$ cat src/rtl/traffic_light_seq.sv
// N-direction round-robin traffic-light sequencer: GREEN -> YELLOW -> ALL_RED per direction.
// Optional pedestrian-call / early-end-of-green logic is built when TRAFFIC_PED_REQ_EN is defined.
module traffic_light_seq #(
  parameter int unsigned NUM_DIR  = 2,
  parameter int unsigned CNT_W    = 4,
  parameter int unsigned GREEN_T  = 10,
  parameter int unsigned YELLOW_T = 4,
  parameter int unsigned ALLRED_T = 1,
`ifdef TRAFFIC_PED_REQ_EN
  parameter int unsigned PED_GREEN_T = 3,
`endif
  localparam int unsigned DIR_W = (NUM_DIR > 1) ? $clog2(NUM_DIR) : 1
) (
  input  logic                     clk,
  input  logic                     resetSW_n,
  input  logic                     tick,
  input  logic                     hold,
`ifdef TRAFFIC_PED_REQ_EN
  input  logic [NUM_DIR-1:0]       ped_req,
  output logic [NUM_DIR-1:0]       ped_pending,
`endif
  output logic [NUM_DIR*CNT_W-1:0] count,
  output logic [NUM_DIR*3-1:0]     lamps,
  output logic [DIR_W-1:0]         active_dir,
  output logic [1:0]               phase
);

  typedef enum logic [1:0] {
    StGreen  = 2'd0,
    StYellow = 2'd1,
    StAllRed = 2'd2
  } phase_e;

  phase_e             phase_q, phase_d;
  logic [DIR_W-1:0]   dir_q, dir_d;
  logic [CNT_W-1:0]   cnt_q, cnt_d;
  logic               advance;
  logic               last_tick;

  assign advance   = tick && !hold;
  assign last_tick = (cnt_q == CNT_W'(1));

`ifdef TRAFFIC_PED_REQ_EN
  logic [NUM_DIR-1:0] ped_q, ped_d;
  logic               ped_other;
  logic               enter_green;

  assign enter_green = advance && last_tick && (phase_q == StAllRed);

  // A call from any direction other than the one currently holding green.
  always_comb begin
    ped_other = 1'b0;
    for (int unsigned d = 0; d < NUM_DIR; d++) begin
      if (ped_q[d] && (DIR_W'(d) != dir_q)) begin
        ped_other = 1'b1;
      end
    end
  end

  // Clearing on entry to GREEN is applied last so it wins over a same-cycle request.
  always_comb begin
    ped_d = ped_q;
    for (int unsigned d = 0; d < NUM_DIR; d++) begin
      if (ped_req[d] && !((DIR_W'(d) == dir_q) && (phase_q != StAllRed))) begin
        ped_d[d] = 1'b1;
      end
      if (enter_green && (DIR_W'(d) == dir_d)) begin
        ped_d[d] = 1'b0;
      end
    end
  end

  always_ff @(posedge clk) begin
    if (!resetSW_n) begin
      ped_q <= '0;
    end else begin
      ped_q <= ped_d;
    end
  end

  assign ped_pending = ped_q;
`endif

  // State register
  always_ff @(posedge clk) begin
    if (!resetSW_n) begin
      phase_q <= StGreen;
      dir_q   <= '0;
      cnt_q   <= CNT_W'(GREEN_T);
    end else begin
      phase_q <= phase_d;
      dir_q   <= dir_d;
      cnt_q   <= cnt_d;
    end
  end

  // Next-state logic
  always_comb begin
    phase_d = phase_q;
    dir_d   = dir_q;
    cnt_d   = cnt_q;
    if (advance) begin
      if (!last_tick) begin
        cnt_d = cnt_q - CNT_W'(1);
`ifdef TRAFFIC_PED_REQ_EN
        if ((phase_q == StGreen) && ped_other && (cnt_q > CNT_W'(PED_GREEN_T))) begin
          cnt_d = CNT_W'(PED_GREEN_T);
        end
`endif
      end else begin
        unique case (phase_q)
          StGreen: begin
            phase_d = StYellow;
            cnt_d   = CNT_W'(YELLOW_T);
          end
          StYellow: begin
            phase_d = StAllRed;
            cnt_d   = CNT_W'(ALLRED_T);
          end
          StAllRed: begin
            phase_d = StGreen;
            cnt_d   = CNT_W'(GREEN_T);
            dir_d   = (dir_q == DIR_W'(NUM_DIR - 1)) ? '0 : dir_q + DIR_W'(1);
          end
          default: begin
            phase_d = StGreen;
            cnt_d   = CNT_W'(GREEN_T);
          end
        endcase
      end
    end
  end

  // Output decode: registers only, every non-active direction blank and red.
  always_comb begin
    count = '1;
    lamps = '0;
    for (int unsigned d = 0; d < NUM_DIR; d++) begin
      lamps[d*3 +: 3] = 3'b100;
      if (DIR_W'(d) == dir_q) begin
        unique case (phase_q)
          StGreen: begin
            lamps[d*3 +: 3]         = 3'b001;
            count[d*CNT_W +: CNT_W] = cnt_q;
          end
          StYellow: begin
            lamps[d*3 +: 3]         = 3'b010;
            count[d*CNT_W +: CNT_W] = cnt_q;
          end
          default: ;
        endcase
      end
    end
  end

  assign active_dir = dir_q;
  assign phase      = phase_q;

endmodule
$ cat config.mk
export PLATFORM = asap7
export DESIGN_NAME = traffic_light_seq
export DESIGN_NICKNAME = d
export VERILOG_FILES = /design/src/rtl/traffic_light_seq.sv
export SDC_FILE = /design/constraint.sdc
export NUM_CORES = 1
export LEC_CHECK = 0
export ABC_CLOCK_PERIOD_IN_PS = 444
export BUFFER_PORTS_ARGS = -buffer_cell BUFx3_ASAP7_75t_R
export CAP_MARGIN = 20
export CORE_UTILIZATION = 30
export CORNER = TC
export DETAILED_ROUTE_END_ITERATION = 6
export GPL_TIMING_DRIVEN = 1
export HOLD_SLACK_MARGIN = 2.0
export SLEW_MARGIN = 20
export SYNTH_ARGS = -nofsm -noshare
export SYNTH_HDL_FRONTEND = slang
export SYNTH_SLANG_ARGS = --single-unit
$ cat constraint.sdc
# times in ps, capacitances in fF
create_clock -name clk -period 444 [get_ports clk]
set_input_delay 88.8 -clock clk [delete_from_list [all_inputs] [get_ports clk]]
set_output_delay 88.8 -clock clk [all_outputs]
set_load 10 [all_outputs]
==> impl_metrics.json, run 1 <==
{
  "avgSynthCellArea_um2": 0.121,
  "timing.fmax_ghz": 3.22,
  "rsz0062_at_grt": "false",
  "peakVddDrop_mv": 2.27,
  "antennaDiodeCount": 0,
  "setup-violations-final": 0,
  "clkTransAtPathRegs_ps": 18,
  "drt-total-wl_um": 136,
  "slew_headroom_pct": 76.2,
  "viasPerCell": 4.92,
  "port_buffers": 20,
  "max_cap_viol_count": 0,
  "grt_first_pass_wirelength_um": 216,
  "grt_use_total_pct": 3.93,
  "synth-main-ff-cell": "DFFHQNx1",
  "fin_nets": 82,
  "reg2reg_to": "phase[0]$_SDFFE_PN0P_",
  "startpoint_type": "flip-flop",
  "ios": 21,
  "via_count": 546,
  "preCtsSetupSlack_ps": 178,
  "h-tree-depth": 1,
  "die_h_um": 6.71,
  "num_rows": 17,
  "layout_setup_ws_ps": 134,
  "path_class": "reg2out",
  "cp.arrival_ps": 222,
  "reg2reg_from": "cnt_q[0]$_SDFFE_PN0P_",
  "min_period_ps": 310,
  "hpwl_um": 109,
  "r2r_cells": 4,
  "grt_max_degree": 10,
  "clock-sinks": 7,
  "place.gp.congestion": 0.470,
  "drc": 0,
  "leakage_nw": 10.4,
  "ys_seq_elements": 7,
  "syn_inst": 55,
  "clk_path_buf_depth": 2,
  "period_share_pct": 69.9,
  "grt_overflow": 0,
  "worstPathRequired_ps": 355,
  "cp_max_fo": 9,
  "hold_path.class": "in2reg",
  "syn_to_final_growth_pct": 43.1,
  "clk_latency_ps": 38,
  "numCtsBuffers": 3,
  "grt_pass1_vias": 535,
  "syn_area_um2": 6.66,
  "cts_hold_buf": 0,
  "start_util_pct": 31.3,
  "critPathLaunch": "phase[1]$_SDFFE_PN0P_",
  "wl_per_cell_um": 1.23,
  "finalClockSkew_ps": 2.89,
  "detail-route-antenna-nets": 0,
  "core_um2": 21.3,
  "r2r_slack_ps": 217,
  "cts_resized": 0,
  "yosys_warnings": 1,
  "die_w_um": 6.71,
  "power.density_nw_per_um2": 5650,
  "maxSlewViolCount": 0,
  "synth_cell_types": 17,
  "status": "finished, final reports clean",
  "worstMarginPinSlew_ps": 76.3,
  "post-cts-setup-buffers": 0,
  "drt_pass1_iterations": 2,
  "synth-async-reset-ratio_pct": 0,
  "drt_iter0_drc": 17,
  "yosysSeqAreaShare_pct": 30.6,
  "synth_nets": 59,
  "root_buffer": "BUFx2",
  "critPathCaptureType": "output port",
  "drive_above_1_share_pct": 51.9,
  "dieArea_um2": 45.1,
  "hold_violations": 0,
  "cts_tree": "done",
  "setup.worst_path.end": "lamps[1]",
  "tns_ps": 0
}
## kinds of logic after synthesis
family / synth area share [%]
AND/OR/NAND/NOR: 38.3
flip-flops: 30.6
XOR/XNOR: 9.63
buffers and inverters: 10.5
AO/OA/AOI/OAI: 10.9
## flip-flops by register name, indices dropped and copies added, names as in the netlist
signal / flops
active_dir: 1
cnt_q: 4
phase: 2
## layout by cell type, fill, tap and decap left out
| master | n |
|---|---|
| BUFx3 | 20 |
| NAND2x1 | 7 |
| DFFHQNx1 | 7 |
| AND3x1 | 6 |
| INVx1 | 5 |
| AND2x2 | 4 |
| AND4x1 | 4 |
| XNOR2x2 | 4 |
| OA21x2 | 4 |
| OR3x1 | 3 |
| BUFx2 | 3 |
| INVx2 | 2 |
| AOI21x1 | 2 |
| INVx3 | 1 |
| AND4x2 | 1 |
| NAND3x1 | 1 |
| AO21x1 | 1 |
| AND5x1 | 1 |
| BUFx10 | 1 |
## stage by stage
stage | cells | utilization (%) | total power, W | instance area, µm² | hold WS (ps)
finish | 111 | 44.7 | 0.0000539 | 9.54 | 71.2
floorplan | 55 | - | 0.0000280 | 6.66 | 82.8
global route | 111 | 44.7 | 0.0000553 | 9.54 | 69.2
global placement | 107 | 42.7 | 0.0000304 | 9.11 | 87.8
detailed placement | 107 | 42.7 | 0.0000304 | 9.11 | 87.6
CTS | 111 | 44.7 | 0.0000541 | 9.54 | 71.1
## cells in the mapped netlist, drive strengths merged, types with 2 or more instances
library cell | instances | area (µm²)
INV | 8 | 0.408
DFFHQN | 7 | 2.04
NAND2 | 7 | 0.612
AND3 | 6 | 0.525
AND4 | 5 | 0.525
AND2 | 4 | 0.350
OA21 | 4 | 0.408
XNOR2 | 4 | 0.642
OR3 | 3 | 0.262
AOI21 | 2 | 0.233
BUF | 2 | 0.292
## worst max-delay path, stage by stage, from the launching register on
cell and delay [ps]:
DFFHQNx1 83, AND2x2 45, AND2x2 25, BUFx3 29
## worst min-delay path by stage
| stage | startpoint | to | slack (ps) | cells past startpoint |
|---|---|---|---|---|
| 3_5_place_dp | phase[0]$_SDFFE_PN0P_ | phase[0]$_SDFFE_PN0P_ | 88 | 2 |
| 6_report | resetSW_n | phase[1]$_SDFFE_PN0P_ | 71 | 2 |
| 3_3_place_gp | phase[0]$_SDFFE_PN0P_ | phase[0]$_SDFFE_PN0P_ | 88 | 2 |
| 2_1_floorplan | phase[0]$_SDFFE_PN0P_ | phase[0]$_SDFFE_PN0P_ | 83 | 2 |
| 5_1_grt | resetSW_n | phase[1]$_SDFFE_PN0P_ | 69 | 2 |
| 4_1_cts | resetSW_n | cnt_q[2]$_SDFFE_PN0P_ | 71 | 2 |
## where the power goes
group	internal, W	leakage (nW)	switching [W]	total (W)
Sequential	0.0000197	1.53	0.00000139	0.0000211
Clock	0.0000163	0.512	0.00000786	0.0000241
Combinational	0.00000397	8.38	0.00000468	0.00000865
## routing by layer
metal	track usage [%]	vias up	wire (µm)
M6	0	0	0
M7	0	-	0
M4	1.94	11	17
M5	2.59	0	9
M3	6.94	33	55
M2	8.09	274	53
M1	-	228	-
## layout make-up
class | count | area (µm²)
Fill cell | 125 | 11.8
Sequential cell | 7 | 2.04
Clock buffer | 4 | 0.423
Tap cell | 34 | 0.991
Timing Repair Buffer | 20 | 1.75
Multi-Input combinational cell | 38 | 3.92
Inverter | 8 | 0.408
No activity file was read; power rests on OpenSTA's default activity.
==> run 2: changes to the inputs <==
--- a/config.mk
+++ b/config.mk
@@ -5,7 +5,7 @@
 export SDC_FILE = /design/constraint.sdc
 export NUM_CORES = 1
 export LEC_CHECK = 0
-export ABC_CLOCK_PERIOD_IN_PS = 444
+export ABC_CLOCK_PERIOD_IN_PS = 250
 export BUFFER_PORTS_ARGS = -buffer_cell BUFx3_ASAP7_75t_R
 export CAP_MARGIN = 20
 export CORE_UTILIZATION = 30
==> constraint.sdc (replaced) <==
# times in ps, capacitances in fF
create_clock -name clk -period 250 [get_ports clk]
set_input_delay 50 -clock clk [delete_from_list [all_inputs] [get_ports clk]]
set_output_delay 50 -clock clk [all_outputs]
set_load 10 [all_outputs]
==> run 2 against run 1 <==
Sequential share of layout area decreased by 1.9 points. Flip-flop and latch count unchanged. Non-clock buffer count increased by 9. Design area increased by 10%. Core utilization increased by 4.6 points. Register-to-register slack got worse by 170 ps. Via count increased by 2.9%.
==> impl_metrics.json, run 2 (synthesis results as in run 1) <==
{
  "status": "finished, final reports clean",
  "crit_top_cell": "BUFx6f",
  "min_period_ps": 243,
  "root_buffer": "BUFx2",
  "drt_iter0_drc": 19,
  "die_w_um": 6.71,
  "worstPathRequired_ps": 200,
  "drive_above_1_share_pct": 59.3,
  "largest-register": "cnt_q",
  "fillers": 122,
  "clk_latency_ps": 36,
  "leakage_nw": 12.9,
  "grt_pass1_vias": 489,
  "numCtsBuffers": 3,
  "p_seq_share_pct": 43.6,
  "slew_headroom_pct": 80.2,
  "via_count": 562,
  "drt_pass1_iterations": 2,
  "viasPerCell": 4.68,
  "port_buffers": 20,
  "setup-violations-final": 0,
  "drt-total-wl_um": 135,
  "final_common_cell": "BUFx3",
  "max_cap_viol_count": 0,
  "die_h_um": 6.71,
  "cts_tree": "done",
  "place.gp.congestion": 0.486,
  "worstMarginPinSlew_ps": 63.4,
  "cp_num_buf_inv": 3,
  "finalPower_w": 0.0000824,
  "dieArea_um2": 45.1,
  "r2r_slack_ps": 49,
  "clock-sinks": 7,
  "fin_area_um2": 10.5,
  "reg2reg_to": "active_dir$_SDFFE_PN0P_",
  "holdPathStages": 2,
  "cp_top_family": "flip-flops",
  "cp.arrival_ps": 193,
  "r2r_cells": 5,
  "startpoint_type": "flip-flop",
  "path_class": "reg2out",
  "hold_violations": 0,
  "clkTransAtPathRegs_ps": 15,
  "grt_overflow": 0,
  "grt_use_total_pct": 4.04,
  "slowest_delay_ps": 69,
  "period_share_pct": 97.1,
  "wl_per_cell_um": 1.13,
  "ios": 21,
  "grt_first_pass_wirelength_um": 218,
  "timing.fmax_ghz": 4.12,
  "hp-start": "resetSW_n",
  "hold_ws_ps": 33.1,
  "maxSlewViolCount": 0,
  "hpwl_um": 115,
  "slowest_stage": "DFFHQNx2",
  "peakVddDrop_mv": 2.61,
  "hold_path.class": "in2reg",
  "antennaDiodeCount": 0,
  "cp_max_fo": 6,
  "clk_path_buf_depth": 2,
  "path_cells": "BUFx6f -> INVx3 -> OR3x1 -> BUFx6f",
  "sw_frac_of_total_pct": 27.5,
  "p_int_w": 0.0000597,
  "grt_max_degree": 8,
  "power.density_nw_per_um2": 7840,
  "final_util_pct": 49.3,
  "switchingPower_w": 0.0000226,
  "detail-route-antenna-nets": 0,
  "drc": 0,
  "core_um2": 21.3,
  "finalClockSkew_ps": 1.83,
  "critPathCaptureType": "output port",
  "rsz0062_at_grt": "true",
  "p_comb_share_pct": 22.8,
  "hold-path-endpoint": "phase[1]$_SDFFE_PN0P_",
  "num_rows": 17,
  "h-tree-depth": 1,
  "reg2reg_from": "phase[1]$_SDFFE_PN0P_",
  "pwr-share-clk_pct": 33.6,
  "placed_cell_area_um2": 9.56,
  "final_cell_mix": "24 x BUFx3, 7 x NAND2x1, 6 x AND3x1, 6 x DFFHQNx1",
  "start_util_pct": 31.3,
  "fin_nets": 91,
  "syn_to_final_growth_pct": 57.8,
  "largest_reg_flops": 4
}
==> run 2: final cells by class <==
| class | instances | area (µm²) | share of cell area [%] |
|---|---|---|---|
| timing repair buffer | 29 | 2.77 | 26.4 |
| multi-input combinational | 38 | 3.98 | 37.9 |
| clock buffer | 4 | 0.292 | 2.77 |
| tap | 34 | 0.991 | 9.43 |
| inverter | 8 | 0.423 | 4.02 |
| sequential | 7 | 2.06 | 19.6 |
==> run 2: repair_timing <==
item,CTS,global route
setup endpoints to repair,4,6
pin swaps,0,1
setup buffers,2,2
gates resized for setup,1,5
hold buffers,0,0
==> run 2: worst max-delay path by stage <==
stage,start,to,slack [ps],depth (start not counted)
CTS,phase[1]$_SDFFE_PN0P_,lamps[1],2,3
global route,phase[1]$_SDFFE_PN0P_,count[4],-0.3,4
floorplan,active_dir$_SDFFE_PN0P_,count[5],16,3
detailed placement,phase[1]$_SDFFE_PN0P_,lamps[1],33,3
global placement,phase[1]$_SDFFE_PN0P_,lamps[1],35,3
finish,phase[1]$_SDFFE_PN0P_,count[4],7,4
==> run 2: through the flow <==
stage	std cells	setup TNS [ps]	setup slack, ps
after CTS	118	0	1.88
after floorplan	55	0	16.4
after detailed placement	112	0	33.1
final	120	0	7.26
after global placement	112	0	34.7
after global routing	120	-0.260	-0.260
==> run 2: power by group through the flow <==
stage	Sequential (W)	Combinational, W	Clock (W)
6_report	0.0000359	0.0000188	0.0000277
5_1_grt	0.0000359	0.0000195	0.0000299
4_1_cts	0.0000359	0.0000189	0.0000283
3_5_place_dp	0.0000369	0.0000189	0
3_3_place_gp	0.0000369	0.0000188	0
2_1_floorplan	0.0000383	0.0000114	0
==> run 2: routing by layer <==
metal | vias to the layer above | track usage [%] | routed length (µm)
M1 | 246 | - | -
M2 | 275 | 8.39 | 54
M3 | 32 | 6.79 | 53
M4 | 9 | 2.04 | 17
M5 | 0 | 2.99 | 10
M6 | 0 | 0 | 0
M7 | - | 0 | 0
==> run 3: changes to the inputs <==
--- a/config.mk
+++ b/config.mk
@@ -5,7 +5,7 @@
 export SDC_FILE = /design/constraint.sdc
 export NUM_CORES = 1
 export LEC_CHECK = 0
-export ABC_CLOCK_PERIOD_IN_PS = 250
+export ABC_CLOCK_PERIOD_IN_PS = 210
 export BUFFER_PORTS_ARGS = -buffer_cell BUFx3_ASAP7_75t_R
 export CAP_MARGIN = 20
 export CORE_UTILIZATION = 30
==> constraint.sdc (replaced) <==
# times in ps, capacitances in fF
create_clock -name clk -period 210 [get_ports clk]
set_input_delay 42 -clock clk [delete_from_list [all_inputs] [get_ports clk]]
set_output_delay 42 -clock clk [all_outputs]
set_load 10 [all_outputs]
==> run 3 against run 2 <==
The run now ends with negative setup slack unresolved. Die area is the same. Clock power grew 22%. Total power grew 23%. Via count grew 7.5%. Worst hold slack lost 7.3 ps. First-iteration DRC count shrank 84%. Critical path depth is the same. Register-to-register slack lost 49 ps. Wire length grew 15%. Core utilization grew 6.5 points. Clock skew is essentially flat. Combinational power grew 32%. Critical path type unchanged.
==> impl_metrics.json, run 3 (synthesis results as in run 1) <==
{
  "num_rows": 17,
  "root_buffer": "BUFx2",
  "die_w_um": 6.71,
  "hold_path.class": "in2reg",
  "min_period_ps": 236,
  "reg2reg_to": "active_dir$_SDFFE_PN0P_",
  "grtUsagem3_pct": 7.75,
  "leakage_nw": 16.6,
  "detail-route-antenna-nets": 0,
  "via_count": 604,
  "wl_m2_um": 60,
  "antennaDiodeCount": 0,
  "grt_overflow": 0,
  "wl_per_cell_um": 1.25,
  "finalClockSkew_ps": 1.82,
  "critPathLaunch": "phase[1]$_SDFFE_PN0P_",
  "tns_ps": -267,
  "grt_max_degree": 7,
  "m2_usage_pct": 8.47,
  "cts_tree": "done",
  "syn_to_final_growth_pct": 78.6,
  "rsz0062_at_grt": "true",
  "layout_setup_ws_ps": -26.4,
  "hold_violations": 0,
  "start_util_pct": 31.3,
  "maxSlewViolCount": 0,
  "power.density_nw_per_um2": 8550,
  "m3_wirelength_um": 70,
  "cts_hold_buf": 0,
  "hpwl_um": 119,
  "path_class": "reg2out",
  "setup.worst_path.end": "count[4]",
  "fin_cells": 124,
  "clock-sinks": 7,
  "violations": "negative setup slack",
  "status": "finished with violations",
  "slew_headroom_pct": 79.8,
  "viasPerCell": 4.87,
  "dp.cells": 115,
  "dieArea_um2": 45.1,
  "drt_iter0_drc": 3,
  "wl_m4_um": 16,
  "fillers": 116,
  "worstMarginPinSlew_ps": 64.8,
  "worstPathRequired_ps": 168,
  "h-tree-depth": 1,
  "drc": 0,
  "r2r_slack_ps": 0.3,
  "critPathCaptureType": "output port",
  "grt_use_total_pct": 4.28,
  "grt_first_pass_wirelength_um": 232,
  "period_share_pct": 113,
  "final_common_cell": "BUFx3",
  "clkTransAtPathRegs_ps": 15,
  "final_cell_mix": "18 x BUFx3, 15 x BUFx6f, 7 x DFFHQNx1, 5 x NAND2x2",
  "drt_pass1_iterations": 2,
  "die_h_um": 6.71,
  "largest-register": "cnt_q",
  "port_buffers": 20,
  "core_um2": 21.3,
  "use_m4_pct": 1.75,
  "cp_max_fo": 4,
  "place.gp.congestion": 0.461,
  "largest_reg_flops": 4,
  "startpoint_type": "flip-flop",
  "peakVddDrop_mv": 2.64,
  "r2r_cells": 6,
  "timing.fmax_ghz": 4.23,
  "clk_path_buf_depth": 2,
  "grt_pass1_vias": 557,
  "drive_above_1_share_pct": 68.9,
  "max_cap_viol_count": 0,
  "grt-busiest-layer": "M2",
  "ios": 21,
  "cp.arrival_ps": 194,
  "clk_latency_ps": 37,
  "numCtsBuffers": 3,
  "reg2reg_from": "phase[1]$_SDFFE_PN0P_",
  "fin_nets": 95,
  "drt-total-wl_um": 155,
  "setup-violations-final": 16,
  "finalPower_w": 0.000102
}
==> run 3: metrics by stage <==
step	utilization [%]	hold slack [ps]	worst slack, ps	cell area (µm²)
after global routing	55.8	24.3	-32.8	11.9
after floorplan	-	43.9	-15.6	6.72
after detailed placement	46.3	67.1	9.44	9.87
after global placement	46.3	67.1	7.86	9.87
after CTS	50.1	24.9	-25.9	10.7
final	55.8	25.9	-26.4	11.9
==> run 3: area by class of cell <==
type	count	area [µm²]	share of cell area, %
multi-input cells	38	4.36	36.6
clock buffers	4	0.292	2.45
flip-flops and latches	7	2.04	17.2
inverters	8	0.452	3.80
well taps	34	0.991	8.33
repair buffers	33	3.76	31.6
==> run 3: layer usage <==
layer	vias to the layer above	part of all wire, %
M1	254	-
M2	306	39
M3	36	45
M4	8	10
M5	0	5.2
M6	0	0
M7	-	0
==> run 3: what timing repair did <==
| item | in CTS | in global routing |
|---|---|---|
| cloned | 0 | 0 |
| setup buffers | 2 | 3 |
| pin swaps | 0 | 3 |
| gates resized for setup | 12 | 26 |
| setup endpoints to repair | 15 | 17 |
==> run 3: worst min-delay path by stage <==
stage	to	startpoint	cells past startpoint
after CTS	active_dir$_SDFFE_PN0P_	resetSW_n	2
after detailed placement	active_dir$_SDFFE_PN0P_	resetSW_n	2
after floorplan	active_dir$_SDFFE_PN0P_	resetSW_n	1
final	active_dir$_SDFFE_PN0P_	resetSW_n	2
after global placement	active_dir$_SDFFE_PN0P_	resetSW_n	2
after global routing	active_dir$_SDFFE_PN0P_	resetSW_n	2
==> run 3: worst max-delay path: stages (launching register included) <==
cell and delay (ps):
DFFHQNx1 64, BUFx3 27, INVx3 8, OR3x1 32, BUFx6f 25
==> run 3: where the power goes <==
part	internal, W	total [W]	switching, W
sequential	0.0000419	0.0000432	0.00000134
clock	0.0000191	0.0000337	0.0000146
combinational	0.0000119	0.0000248	0.0000129
